--- src/rtl/ex_hazard_ctrl_if.sv ---
// Execute-stage hazard/forwarding bundle.
// Carries the pipeline-side register indices and control bits into the
// hazard controller, and the operand selects, stall/flush strobes, SR freeze
// and performance counters back out.
//   master : pipeline side (drives indices/controls, receives controls)
//   slave  : ex_hazard_ctrl side
interface ex_hazard_ctrl_if #(
  parameter int unsigned REG_AW = 3
);
  localparam int unsigned SEL_W  = 2;
  localparam int unsigned PERF_W = 16;

  logic [REG_AW-1:0] rs1_D;
  logic [REG_AW-1:0] rs2_D;
  logic [REG_AW-1:0] rs1_E;
  logic [REG_AW-1:0] rs2_E;
  logic [REG_AW-1:0] rd_E;
  logic              MemRead_E;
  logic              uses_imm_E;
  logic [REG_AW-1:0] rd_M;
  logic              RegWrite_M;
  logic              MemRead_M;
  logic [REG_AW-1:0] rd_W;
  logic              RegWrite_W;
  logic              Branch_Taken;
  logic              mem_wait;

  logic [SEL_W-1:0]  oper1_sel;
  logic [SEL_W-1:0]  oper2_sel;
  logic [SEL_W-1:0]  Write_Data_sel;
  logic              stall_F;
  logic              stall_D;
  logic              stall_E;
  logic              flush_D;
  logic              flush_E;
  logic              freeze;
  logic [PERF_W-1:0] stall_count;
  logic [PERF_W-1:0] flush_count;

  modport master (
    output rs1_D, rs2_D, rs1_E, rs2_E, rd_E, MemRead_E, uses_imm_E,
           rd_M, RegWrite_M, MemRead_M, rd_W, RegWrite_W, Branch_Taken, mem_wait,
    input  oper1_sel, oper2_sel, Write_Data_sel, stall_F, stall_D, stall_E,
           flush_D, flush_E, freeze, stall_count, flush_count
  );

  modport slave (
    input  rs1_D, rs2_D, rs1_E, rs2_E, rd_E, MemRead_E, uses_imm_E,
           rd_M, RegWrite_M, MemRead_M, rd_W, RegWrite_W, Branch_Taken, mem_wait,
    output oper1_sel, oper2_sel, Write_Data_sel, stall_F, stall_D, stall_E,
           flush_D, flush_E, freeze, stall_count, flush_count
  );
endinterface

--- src/rtl/ex_hazard_ctrl.sv ---
// Hazard/forwarding controller for the execute stage of the 16-bit pipeline.
// Produces the EX operand mux selects (00=register, 01=Write_back,
// 10=ALU_out_MtoE), the F/D/E stall and D/E flush strobes, and the SR freeze.
// A small RUN/STALL/FLUSH sequencer with a down-counter stretches load-use
// stalls and taken-branch flushes over multiple cycles.
// Ports:
//   clk  : rising-edge clock
//   rst  : asynchronous active-high reset
//   bus  : ex_hazard_ctrl_if.slave (pipeline indices/controls in, selects,
//          strobes, freeze and perf counters out)
// Optional build macro HAZ_PERF_CNT_EN adds saturating stall/flush counters;
// without it stall_count/flush_count are tied to zero.
module ex_hazard_ctrl #(
  parameter int unsigned REG_AW            = 3,
  parameter int unsigned LOAD_STALL_CYCLES = 1,
  parameter int unsigned BR_FLUSH_CYCLES   = 1,
  parameter bit          R0_HARDWIRED      = 1'b1
) (
  input logic             clk,
  input logic             rst,
  ex_hazard_ctrl_if.slave bus
);

  localparam int unsigned CNT_W  = 3;
  localparam int unsigned SEL_W  = 2;
  localparam int unsigned PERF_W = 16;

  // Counter reload values: the first sequenced cycle happens in RUN, so the
  // remaining cycles spent in STALL/FLUSH are N-1, counted down to zero.
  localparam logic [CNT_W-1:0] LS_RELOAD =
    CNT_W'((LOAD_STALL_CYCLES > 1) ? (LOAD_STALL_CYCLES - 2) : 0);
  localparam logic [CNT_W-1:0] BR_RELOAD =
    CNT_W'((BR_FLUSH_CYCLES > 1) ? (BR_FLUSH_CYCLES - 2) : 0);

  localparam logic [SEL_W-1:0] SEL_REG = 2'b00;
  localparam logic [SEL_W-1:0] SEL_WB  = 2'b01;
  localparam logic [SEL_W-1:0] SEL_MEM = 2'b10;

  typedef enum logic [1:0] {
    S_RUN   = 2'd0,
    S_STALL = 2'd1,
    S_FLUSH = 2'd2
  } state_t;

  state_t           state;
  logic [CNT_W-1:0] cnt;
  logic             e_bubble;

  logic             hazard;
  logic             stall_f;
  logic             stall_d;
  logic             stall_e;
  logic             flush_d;
  logic             flush_e;

  // Forwarding source for one operand index; M beats W, loads in M never forward.
  function automatic logic [SEL_W-1:0] fwd_sel(
    input logic [REG_AW-1:0] rs,
    input logic [REG_AW-1:0] rd_m,
    input logic              wr_m,
    input logic              ld_m,
    input logic [REG_AW-1:0] rd_w,
    input logic              wr_w
  );
    logic r0_blocked;
    r0_blocked = R0_HARDWIRED && (rs == '0);
    fwd_sel = SEL_REG;
    if (!r0_blocked) begin
      if (wr_m && !ld_m && (rd_m == rs)) begin
        fwd_sel = SEL_MEM;
      end else if (wr_w && (rd_w == rs)) begin
        fwd_sel = SEL_WB;
      end
    end
  endfunction

  // Operand mux selects.
  always_comb begin
    bus.oper1_sel      = fwd_sel(bus.rs1_E, bus.rd_M, bus.RegWrite_M, bus.MemRead_M,
                                 bus.rd_W, bus.RegWrite_W);
    bus.Write_Data_sel = fwd_sel(bus.rs2_E, bus.rd_M, bus.RegWrite_M, bus.MemRead_M,
                                 bus.rd_W, bus.RegWrite_W);
    bus.oper2_sel      = bus.uses_imm_E ? SEL_REG : bus.Write_Data_sel;
  end

  // Load-use hazard between the load in E and the consumer in D.
  always_comb begin
    hazard = bus.MemRead_E
           && !(R0_HARDWIRED && (bus.rd_E == '0))
           && ((bus.rd_E == bus.rs1_D) || (bus.rd_E == bus.rs2_D));
  end

  // Stall/flush strobes; mem_wait overrides everything and suppresses flushes.
  always_comb begin
    stall_f = 1'b0;
    stall_d = 1'b0;
    stall_e = 1'b0;
    flush_d = 1'b0;
    flush_e = 1'b0;
    if (bus.mem_wait) begin
      stall_f = 1'b1;
      stall_d = 1'b1;
      stall_e = 1'b1;
    end else begin
      case (state)
        S_RUN: begin
          if (bus.Branch_Taken) begin
            flush_d = 1'b1;
            flush_e = 1'b1;
          end else if (hazard) begin
            stall_f = 1'b1;
            stall_d = 1'b1;
            flush_e = 1'b1;
          end
        end
        S_STALL: begin
          stall_f = 1'b1;
          stall_d = 1'b1;
          flush_e = 1'b1;
        end
        S_FLUSH: begin
          flush_d = 1'b1;
        end
        default: begin
        end
      endcase
    end
  end

  // Sequencer and E-bubble tracker; both hold while memory is waiting.
  always_ff @(posedge clk or posedge rst) begin
    if (rst) begin
      state    <= S_RUN;
      cnt      <= '0;
      e_bubble <= 1'b1;
    end else if (!bus.mem_wait) begin
      e_bubble <= flush_e;
      case (state)
        S_RUN: begin
          if (bus.Branch_Taken) begin
            if (BR_FLUSH_CYCLES > 1) begin
              state <= S_FLUSH;
              cnt   <= BR_RELOAD;
            end
          end else if (hazard) begin
            if (LOAD_STALL_CYCLES > 1) begin
              state <= S_STALL;
              cnt   <= LS_RELOAD;
            end
          end
        end
        S_STALL, S_FLUSH: begin
          if (cnt == '0) begin
            state <= S_RUN;
          end else begin
            cnt <= cnt - CNT_W'(1);
          end
        end
        default: begin
          state <= S_RUN;
          cnt   <= '0;
        end
      endcase
    end
  end

  assign bus.stall_F = stall_f;
  assign bus.stall_D = stall_d;
  assign bus.stall_E = stall_e;
  assign bus.flush_D = flush_d;
  assign bus.flush_E = flush_e;
  assign bus.freeze  = bus.mem_wait | e_bubble;

`ifdef HAZ_PERF_CNT_EN
  logic [PERF_W-1:0] stall_cnt_q;
  logic [PERF_W-1:0] flush_cnt_q;

  // Saturating performance counters.
  always_ff @(posedge clk or posedge rst) begin
    if (rst) begin
      stall_cnt_q <= '0;
      flush_cnt_q <= '0;
    end else begin
      if (stall_d && (stall_cnt_q != {PERF_W{1'b1}})) begin
        stall_cnt_q <= stall_cnt_q + PERF_W'(1);
      end
      if (flush_e && (flush_cnt_q != {PERF_W{1'b1}})) begin
        flush_cnt_q <= flush_cnt_q + PERF_W'(1);
      end
    end
  end

  assign bus.stall_count = stall_cnt_q;
  assign bus.flush_count = flush_cnt_q;
`else
  assign bus.stall_count = 16'h0000;
  assign bus.flush_count = 16'h0000;
`endif

endmodule

--- src/flat_wrapper.sv ---
// flat-port wrapper written by rule: the top's interface ports become plain ports
module ex_hazard_ctrl_flat 
#(
  parameter int unsigned REG_AW            = 3,
  parameter int unsigned LOAD_STALL_CYCLES = 1,
  parameter int unsigned BR_FLUSH_CYCLES   = 1,
  parameter bit          R0_HARDWIRED      = 1'b1
)
  (clk, rst, bus_rs1_D, bus_rs2_D, bus_rs1_E, bus_rs2_E, bus_rd_E, bus_MemRead_E, bus_uses_imm_E, bus_rd_M, bus_RegWrite_M, bus_MemRead_M, bus_rd_W, bus_RegWrite_W, bus_Branch_Taken, bus_mem_wait, bus_oper1_sel, bus_oper2_sel, bus_Write_Data_sel, bus_stall_F, bus_stall_D, bus_stall_E, bus_flush_D, bus_flush_E, bus_freeze, bus_stall_count, bus_flush_count);
  ex_hazard_ctrl_if #(.REG_AW(REG_AW)) bus_i ();
  input logic clk;
  input logic rst;
  input wire logic [$bits(bus_i.rs1_D)-1:0] bus_rs1_D;
  input wire logic [$bits(bus_i.rs2_D)-1:0] bus_rs2_D;
  input wire logic [$bits(bus_i.rs1_E)-1:0] bus_rs1_E;
  input wire logic [$bits(bus_i.rs2_E)-1:0] bus_rs2_E;
  input wire logic [$bits(bus_i.rd_E)-1:0] bus_rd_E;
  input wire logic [$bits(bus_i.MemRead_E)-1:0] bus_MemRead_E;
  input wire logic [$bits(bus_i.uses_imm_E)-1:0] bus_uses_imm_E;
  input wire logic [$bits(bus_i.rd_M)-1:0] bus_rd_M;
  input wire logic [$bits(bus_i.RegWrite_M)-1:0] bus_RegWrite_M;
  input wire logic [$bits(bus_i.MemRead_M)-1:0] bus_MemRead_M;
  input wire logic [$bits(bus_i.rd_W)-1:0] bus_rd_W;
  input wire logic [$bits(bus_i.RegWrite_W)-1:0] bus_RegWrite_W;
  input wire logic [$bits(bus_i.Branch_Taken)-1:0] bus_Branch_Taken;
  input wire logic [$bits(bus_i.mem_wait)-1:0] bus_mem_wait;
  output wire logic [$bits(bus_i.oper1_sel)-1:0] bus_oper1_sel;
  output wire logic [$bits(bus_i.oper2_sel)-1:0] bus_oper2_sel;
  output wire logic [$bits(bus_i.Write_Data_sel)-1:0] bus_Write_Data_sel;
  output wire logic [$bits(bus_i.stall_F)-1:0] bus_stall_F;
  output wire logic [$bits(bus_i.stall_D)-1:0] bus_stall_D;
  output wire logic [$bits(bus_i.stall_E)-1:0] bus_stall_E;
  output wire logic [$bits(bus_i.flush_D)-1:0] bus_flush_D;
  output wire logic [$bits(bus_i.flush_E)-1:0] bus_flush_E;
  output wire logic [$bits(bus_i.freeze)-1:0] bus_freeze;
  output wire logic [$bits(bus_i.stall_count)-1:0] bus_stall_count;
  output wire logic [$bits(bus_i.flush_count)-1:0] bus_flush_count;
  assign bus_i.rs1_D = bus_rs1_D;
  assign bus_i.rs2_D = bus_rs2_D;
  assign bus_i.rs1_E = bus_rs1_E;
  assign bus_i.rs2_E = bus_rs2_E;
  assign bus_i.rd_E = bus_rd_E;
  assign bus_i.MemRead_E = bus_MemRead_E;
  assign bus_i.uses_imm_E = bus_uses_imm_E;
  assign bus_i.rd_M = bus_rd_M;
  assign bus_i.RegWrite_M = bus_RegWrite_M;
  assign bus_i.MemRead_M = bus_MemRead_M;
  assign bus_i.rd_W = bus_rd_W;
  assign bus_i.RegWrite_W = bus_RegWrite_W;
  assign bus_i.Branch_Taken = bus_Branch_Taken;
  assign bus_i.mem_wait = bus_mem_wait;
  assign bus_oper1_sel = bus_i.oper1_sel;
  assign bus_oper2_sel = bus_i.oper2_sel;
  assign bus_Write_Data_sel = bus_i.Write_Data_sel;
  assign bus_stall_F = bus_i.stall_F;
  assign bus_stall_D = bus_i.stall_D;
  assign bus_stall_E = bus_i.stall_E;
  assign bus_flush_D = bus_i.flush_D;
  assign bus_flush_E = bus_i.flush_E;
  assign bus_freeze = bus_i.freeze;
  assign bus_stall_count = bus_i.stall_count;
  assign bus_flush_count = bus_i.flush_count;
  ex_hazard_ctrl #(.REG_AW(REG_AW), .LOAD_STALL_CYCLES(LOAD_STALL_CYCLES), .BR_FLUSH_CYCLES(BR_FLUSH_CYCLES), .R0_HARDWIRED(R0_HARDWIRED)) u_core (.clk(clk), .rst(rst), .bus(bus_i));
endmodule
--- config.mk ---
export PLATFORM = asap7
export DESIGN_NAME = ex_hazard_ctrl_flat
export DESIGN_NICKNAME = d
export VERILOG_FILES = /design/src/rtl/ex_hazard_ctrl_if.sv /design/src/rtl/ex_hazard_ctrl.sv /design/src/flat_wrapper.sv
export SDC_FILE = /design/constraint.sdc
export NUM_CORES = 1
export LEC_CHECK = 0
export BUFFER_PORTS_ARGS = -buffer_cell BUFx2_ASAP7_75t_R
export CAP_MARGIN = 20
export CORE_MARGIN = 1.5
export CORE_UTILIZATION = 40
export CORNER = TC
export DETAILED_ROUTE_END_ITERATION = 12
export GPL_TIMING_DRIVEN = 0
export PLACE_DENSITY_LB_ADDON = 0.05
export RECOVER_POWER = 25
export SLEW_MARGIN = 20
export SYNTH_ARGS = -nofsm -noshare
export SYNTH_HDL_FRONTEND = slang
export SYNTH_SLANG_ARGS = --single-unit
--- constraint.sdc ---
# times in ps, capacitances in fF
create_clock -name clk -period 230 [get_ports clk]
set_input_delay 23 -clock clk [delete_from_list [all_inputs] [get_ports clk]]
set_output_delay 23 -clock clk [all_outputs]
set_load 2 [all_outputs]
* Word level (Yosys, flattened, before mapping)
Cells that the tools add are included. W data, S select, Z words.
Operators by class: add/sub/neg operators 1, equality and inequality tests 10, multiplexer cells 22, bitwise logic cells 3, reduce and logical (&&, ||, !) cells 18
Operators by type and width (count):
- $eq A3 B3 Y1 | 6
- $logic_not A3 Y1 | 4
- $mux W2 | 6
- $mux W1 | 10
- $logic_and A1 B1 Y1 | 7
- $pmux W1 S2 | 3
- $pmux W3 S2 | 1
- $reduce_and A3 Y1 | 2
- $pmux W2 S2 | 1
- $mux W3 | 1
- $sub A3 B1 Y3 const B | 1
- $eq A2 B1 Y1 const B | 1
- $eq A2 B2 Y1 const B | 1
- $logic_not A1 Y1 | 2
- $logic_not A2 Y1 | 1
- $ne A2 B1 Y1 const B | 1
- $ne A2 B2 Y1 const B | 1
- $not A1 Y1 | 2
- $reduce_or A2 Y1 | 1
- $logic_or A1 B1 Y1 | 1
- $or A1 B1 Y1 | 1
Word-level totals: register bits 6, bits of input ports 30, output and inout bits 44, logic and storage cells 57

* Depth between registers and ports, before layout
Gate-level depths: netlist (run 1).
depth after elaboration 8, depth in mapped cells 5, gate-level depth less buffers 4

* Least setup slack after synthesis (run 1)
Ideal clock, no wire load.
path kind input -> output, start point input bus_rs1_D[0], end point output bus_stall_F, arrival time 153.2 ps, data required time 207.0 ps, slack 53.8 ps, stages 5, path buffers 1, cells stage by stage XOR2x2 > OR3x1 > AO21x1 > OAI21x1 > BUFx2
Between the ends: word-level cells in the longest chain between the ends 7
RTL lines:
- from (decl) | line flat_wrapper.sv:13 | input wire logic [$bits(bus_i.rs1_D)-1:0] bus_rs1_D;
- $eq A3 B3 Y1 | line ex_hazard_ctrl.sv:90 | && ((bus.rd_E == bus.rs1_D) || (bus.rd_E == bus.rs2_D));
- $logic_or A1 B1 Y1 | line ex_hazard_ctrl.sv:90
- $logic_and A1 B1 Y1 | line ex_hazard_ctrl.sv:90
- $mux W1 (2 in series)
- $pmux W1 S2
- $mux W1
- to (decl) | line flat_wrapper.sv:30 | output wire logic [$bits(bus_i.stall_F)-1:0] bus_stall_F;
Every way passes these cells.

* Final worst setup path (run 1)
start point input bus_rs2_E[1], end point output bus_oper2_sel[0]
Between the ends: word-level cells in the longest chain between the ends 6, elaborated cells between the ends (all ways) 9, classes of those cells eq/ne (2); mux (4); reduce/logical (3)
RTL lines:
- from (decl) | line flat_wrapper.sv:16 | input wire logic [$bits(bus_i.rs2_E)-1:0] bus_rs2_E;
- $eq A3 B3 Y1 | line ex_hazard_ctrl.sv:71 | end else if (wr_w && (rd_w == rs)) begin
- $logic_and A1 B1 Y1 | line ex_hazard_ctrl.sv:71
- $mux W1 | line ex_hazard_ctrl.sv:71
- $mux W2 | line ex_hazard_ctrl.sv:69 | if (wr_m && !ld_m && (rd_m == rs)) begin
- $mux W2 * | line ex_hazard_ctrl.sv:68 | if (!r0_blocked) begin
- $mux W2 * | line ex_hazard_ctrl.sv:83 | bus.oper2_sel = bus.uses_imm_E ? SEL_REG : bus.Write_Data_sel;
- to (decl) | line flat_wrapper.sv:28 | output wire logic [$bits(bus_i.oper2_sel)-1:0] bus_oper2_sel;
Every way passes the cells marked *; elsewhere a longest branch is shown, timed or not.

==> impl_metrics.tcl, run 1 <==
set metrics [dict create \
    drive_above_1_share_pct 56.97 \
    area.growth.synth_to_final_pct 58.28 \
    wl_m2_um 79 \
    port_buffers 41 \
    cts_setup_buffers 0 \
    synthXorXnorAreaFrac_pct 28.18 \
    synth_fa_ha_area_share_pct 0 \
    io_pins 74 \
    first_iter_violations 7 \
    switching_share_pct 42.28 \
    yosysTopAreaCellShare_pct 27.07 \
    crit_fanout 4 \
    status "finished clean" \
    critical_path_class "in -> out" \
    synth_comb_area_leader "buffers and inverters" \
    ys_warn_count 1 \
    detail_route.wl_per_cell_um 1.241 \
    period_share_pct 92.03 \
    cts-hold-fix-buffers 0 \
    place_area_um2 14.49 \
    drc 0 \
    clk_pin_slew_ps 0.1 \
    via_per_inst 4.246 \
    dieHeight_um 7.784 \
    place_congestion 0.4955 \
    hold_class "in -> async" \
    syn_area_um2 9.156 \
    design_area_um2 14.49 \
    crit_path_end_kind "output port" \
    grt_pass1_wl_um 362 \
    p_per_area_nw_per_um2 4495 \
    m4_length_um 32 \
    ys_seq_area_share_pct 4.140 \
    die_x_um 7.784 \
    rsz0062_at_grt "false" \
    grt_max_degree 6 \
    start_kind "input port" \
    fin_total_pwr_w 0.00006514 \
    vias 845 \
    grt_pass1_vias 869 \
    p_switching_w 0.00002754 \
    p_seq_share_pct 8.9 \
    relSlewSlack_pct 88.94 \
    final_antenna_net_count 0 \
    drv_cap 0 \
    wl_m3_um 99 \
    synth_area_leaders "BUFx2, XOR2x2, XNOR2x2" \
    clock_latency_ps 0.04 \
    power.clock.fraction_pct 0 \
    hold_viol_final 0 \
    synth.distinct_cells 21 \
    initial_core_util_pct 41.98 \
    reg.largest.list "u_core.e_bubble (1)" \
    fin_crit_ps 211.7 \
    cp.arrival_ps 189 \
    coreArea_um2 21.81 \
    finalSetupViolCount 0 \
    peakVddDrop_uv 1790 \
    whs_ps 21.72 \
    largest_reg_flops 1 \
    worst_pin_slew_ps 35.40 \
    p_leak_nw 12.45 \
    place_hpwl_um 248 \
    synth_simple_gate_area_share_pct 28.34 \
    n_antenna_cell 0 \
    cts_resized 0 \
    clock-skew-final_ps 0 \
    drtPass1Iterations 2 \
    critical_path_required_ps 207 \
    synth_compound_area_share_pct 8.917 \
    row_count 17 \
    wl_um 247 \
    synth_area_leader_cell "BUFx2" \
    synth-seq-cells 1 \
    fin_tns_setup_ps 0 \
    nets 197 \
    dieArea_um2 60.59 \
    p_comb_share_pct 91.1 \
    avgSynthCellArea_um2 0.09845 \
    max_flop_register "u_core.e_bubble" \
    groute.usage.overall_pct 4.584 \
    final_max_slew_viol_count 0 \
    internal_power_w 0.00003759 \
    grt_overflow_total 0 \
    max_freq_mhz 4724 \
    synthesis.instances 93 \
]
==> path summary, 6_finish.rpt <==
kind | startpoint | endpoint | slack, ps | depth (start not counted)
max in group asynchronous | rst | u_core.e_bubble | 188 | 2
min | rst | u_core.e_bubble | 22 | 2
max | bus_rs2_E[1] | bus_oper2_sel[0] | 18 | 6
max reg2reg | u_core.e_bubble | u_core.e_bubble | 120 | 1
min reg2reg | u_core.e_bubble | u_core.e_bubble | 60 | 1
min in group clk | bus_mem_wait | u_core.e_bubble | 45 | 2
==> cell usage after synthesis <==
master       number
NAND2x1           2
AND2x2            4
DFFASRHQNx1       1
OR3x1             6
AND3x1            3
XNOR2x2           4
AOI21x1           1
TIELOx1           1
AND4x1            2
AND5x1            1
AO21x1            5
BUFx2            34
XOR2x1            1
TIEHIx1           1
NOR2x1            6
OAI21x1           1
XOR2x2           11
OR5x1             1
AOI22x1           1
INVx1             5
NOR3x1            2
==> layer usage <==
layer,vias up,part of all wire (%),global-route usage (%)
M1,378,-,-
M2,351,32,8.213
M7,-,0,0
M4,38,13,2.429
M6,0,0,0
M5,0,15,3.105
M3,78,40,8.856
==> cell families after synthesis <==
logic type                after synthesis
buffers and inverters                  39
xor gates and xnor gates               16
and+or+nand+nor                        27
other                                   2
AOI/OAI and AO/OA                       8
DFF                                     1
==> power by group through the flow <==
stage               Combinational (W)  Sequential (W)  Clock [W]
global route                0.0000624      0.00000582          0
floorplan                   0.0000408      0.00000570          0
global placement            0.0000583      0.00000576          0
finish                      0.0000594      0.00000577          0
detailed placement          0.0000589      0.00000578          0
CTS                         0.0000589      0.00000578          0
==> worst max-delay path, cell delays in order <==
cell and delay, ps:
BUFx2 22, XOR2x1 26, OR3x1 35, OR3x1 34, AND5x1 26, BUFx2 21
==> layout by cell type, fill, tap and decap left out <==
cell type	Yosys	layout
AND3x1	3	3
AOI21x1	1	1
XNOR2x2	4	4
OAI21x1	1	1
AO21x1	5	5
TIELOx1	1	32
NAND2x1	2	2
AND4x1	2	2
TIEHIx1	1	1
AND2x2	4	4
AOI22x1	1	1
OR5x1	1	1
NOR2x1	6	6
DFFASRHQNx1	1	1
AND5x1	1	1
NOR3x1	2	2
BUFx2	34	75
XOR2x2	11	11
OR3x1	6	6
INVx1	5	5
XOR2x1	1	1
==> cell type report <==
type / instances / area (um^2)
sequential: 1 / 0.3791
tie: 33 / 1.443
buffer: 34 / 2.479
multi-input combinational: 51 / 5.992
inverter: 5 / 0.2187
fill: 140 / 7.319
tap: 34 / 0.9914
timing repair buffer: 41 / 2.989
==> metrics by stage <==
| stage | utilization (%) | worst slack, ps | cells |
|---|---|---|---|
| after floorplan | - | 53.76 | 124 |
| after global placement | 66.44 | 18.85 | 199 |
| after detailed placement | 66.44 | 18.43 | 199 |
| after CTS | 66.44 | 18.43 | 199 |
| after global routing | 66.44 | 13.71 | 199 |
| final | 66.44 | 18.33 | 199 |
Note: power is estimated with default switching activity, not from simulation.
==> inputs of run 2 (changes only) <==
- ABC_AREA: unset -> 1
==> run 2 against run 1 <==
Against the previous run:
- flip-flop and latch count did not move
- via count is 3.2% lower
- critical path type unchanged
- critical path depth rose by 2
- setup slack better by 7.4 ps
- worst hold slack better by 0.87 ps
- largest cell class unchanged
==> impl_metrics.tcl, run 2 <==
set metrics [dict create \
    status "finished clean" \
    max_freq_mhz 4895 \
    reg.largest.list "u_core.e_bubble (1)" \
    fin_crit_ps 204.3 \
    syn_area_um2 9.229 \
    yosysTopAreaCellShare_pct 26.86 \
    cp_slowest_cell "XNOR2x2" \
    mostFrequentLayoutCells "BUFx2, TIELOx1, XNOR2x2" \
    async_reset_ff_share_pct 100.0 \
    drtPass1Iterations 1 \
    hold_class "in -> async" \
    nets 194 \
    yosysMostFrequentCell "BUFx2" \
    place_hpwl_um 250.1 \
    critical_path_class "in -> out" \
    relSlewSlack_pct 89.06 \
    drc 0 \
    io_pins 74 \
    crit_path_end_kind "output port" \
    crit_fanout 3 \
    synth_common_cells "BUFx2, XNOR2x2, INVx1" \
    critical_path_required_ps 207 \
    grt_pass1_wl_um 376 \
    synth_area_leaders "BUFx2, XNOR2x2, XNOR2x1" \
    path_cells "BUFx2 > XNOR2x2 > NAND3x1 > NAND2x1 > NAND2x1 > AOI21x1 > BUFx2 > BUFx2" \
    fin_tns_setup_ps 0 \
    start_kind "input port" \
    wl_um 244 \
    n_antenna_cell 0 \
    r2r_cells 2 \
    coreArea_um2 21.81 \
    detail_route.wl_per_cell_um 1.245 \
    avgSynthCellArea_um2 0.1025 \
    largest_reg_flops 1 \
    groute.usage.overall_pct 4.791 \
    ys_seq_area_share_pct 4.107 \
    cts_resized 0 \
    design_area_um2 14.57 \
    place_area_um2 14.57 \
    port_buffers 41 \
    area.growth.synth_to_final_pct 57.82 \
    finalSetupViolCount 0 \
    hold_viol_final 0 \
    drv_cap 0 \
    dieHeight_um 7.803 \
    final_antenna_net_count 0 \
    via_per_inst 4.173 \
    synthesis.instances 90 \
    synth.distinct_cells 24 \
    cp.arrival_ps 181 \
    path_common_cell "BUFx2" \
    cts-hold-fix-buffers 0 \
    synth_area_leader_cell "BUFx2" \
    clock_latency_ps 0.1 \
    grt_overflow_total 0 \
    place_congestion 0.5092 \
    final_util_pct 66.78 \
    cts_setup_buffers 0 \
    clock-skew-final_ps 0 \
    clk_pin_slew_ps 0.4 \
    final_max_slew_viol_count 0 \
    grt_max_degree 5 \
    p_leak_nw 12.66 \
    rsz0062_at_grt "false" \
    max_flop_register "u_core.e_bubble" \
    p_per_area_nw_per_um2 4536 \
    peakVddDrop_uv 1703 \
    vias 818 \
    ys_warn_count 1 \
    dieArea_um2 60.89 \
    period_share_pct 88.83 \
    worst_pin_slew_ps 35.01 \
    crit_path_max_incr_delay_ps 37 \
    grt_pass1_vias 858 \
    die_x_um 7.803 \
    drive_above_1_share_pct 59.88 \
    synth-seq-cells 1 \
    first_iter_violations 0 \
    final_common_cell "BUFx2" \
    initial_core_util_pct 42.31 \
    synth_flop_cell "DFFASRHQNx1" \
    row_count 17 \
]
-- run 2: cell count changes after synthesis, moves of 3 or more --
cell,before,now
XNOR2x2,4,10
NOR2x1,6,3
NAND3x1,0,3
XOR2x2,11,3
OR3x1,6,2
XNOR2x1,0,3
AO21x1,5,0
-- run 2: stage by stage --
stage | hold WS (ps) | power (W) | cells | worst slack, ps
after floorplan | 3.947 | 0.00004789 | 121 | 63.17
after global placement | 22.13 | 0.00006493 | 196 | 26.18
after detailed placement | 23.14 | 0.00006568 | 196 | 24.75
after CTS | 23.10 | 0.00006570 | 196 | 24.74
after global routing | 23.36 | 0.00006929 | 196 | 19.67
final | 22.59 | 0.00006607 | 196 | 25.70
-- run 2: cell families after synthesis --
family,share of synthesized area [%]
AO/OA/AOI/OAI,6.319
XOR/XNOR,30.17
buffers and inverters,29.70
flip-flops,4.107
other,0.9479
AND/OR/NAND/NOR,28.75
-- run 2: cell type report --
type                            count  area [um^2]
Buffer                             34        2.479
Fill cell                         156        7.246
Inverter                            6       0.2624
Multi-Input combinational cell     47        6.022
Sequential cell                     1       0.3791
Tap cell                           34       0.9914
Tie cell                           33        1.443
Timing Repair Buffer               41        2.989
-- run 2: path summary, 6_finish.rpt --
| kind | start | slack, ps | endpoint |
|---|---|---|---|
| setup / recovery | bus_rd_E[0] | 26 | bus_stall_F |
| min in group clk | bus_mem_wait | 42 | u_core.e_bubble |
| setup reg to reg | u_core.e_bubble | 111 | u_core.e_bubble |
| max in group asynchronous | rst | 187 | u_core.e_bubble |
| hold reg to reg | u_core.e_bubble | 75 | u_core.e_bubble |
| hold / removal | rst | 23 | u_core.e_bubble |
-- run 2: metal layers --
metal	up-vias	GRT usage (%)	routed length, um
M4	42	2.753	29
M7	-	0	0
M6	0	0	0
M2	349	7.246	67
M5	0	2.659	29
M1	351	-	-
M3	76	10.69	118
-- run 2: worst max-delay path: cells and delay by family --
kind / cells / cell delay, ps
compound gates: 1 / 12
simple gates: 3 / 48
buf+inv: 3 / 61
xor+xnor: 1 / 37
-- run 2: report_power, final --
group	switching, W	total (W)	internal, W
Clock	0	0	0
Combinational	0.0000286	0.0000608	0.0000321
Sequential	0.000000389	0.00000531	0.00000492
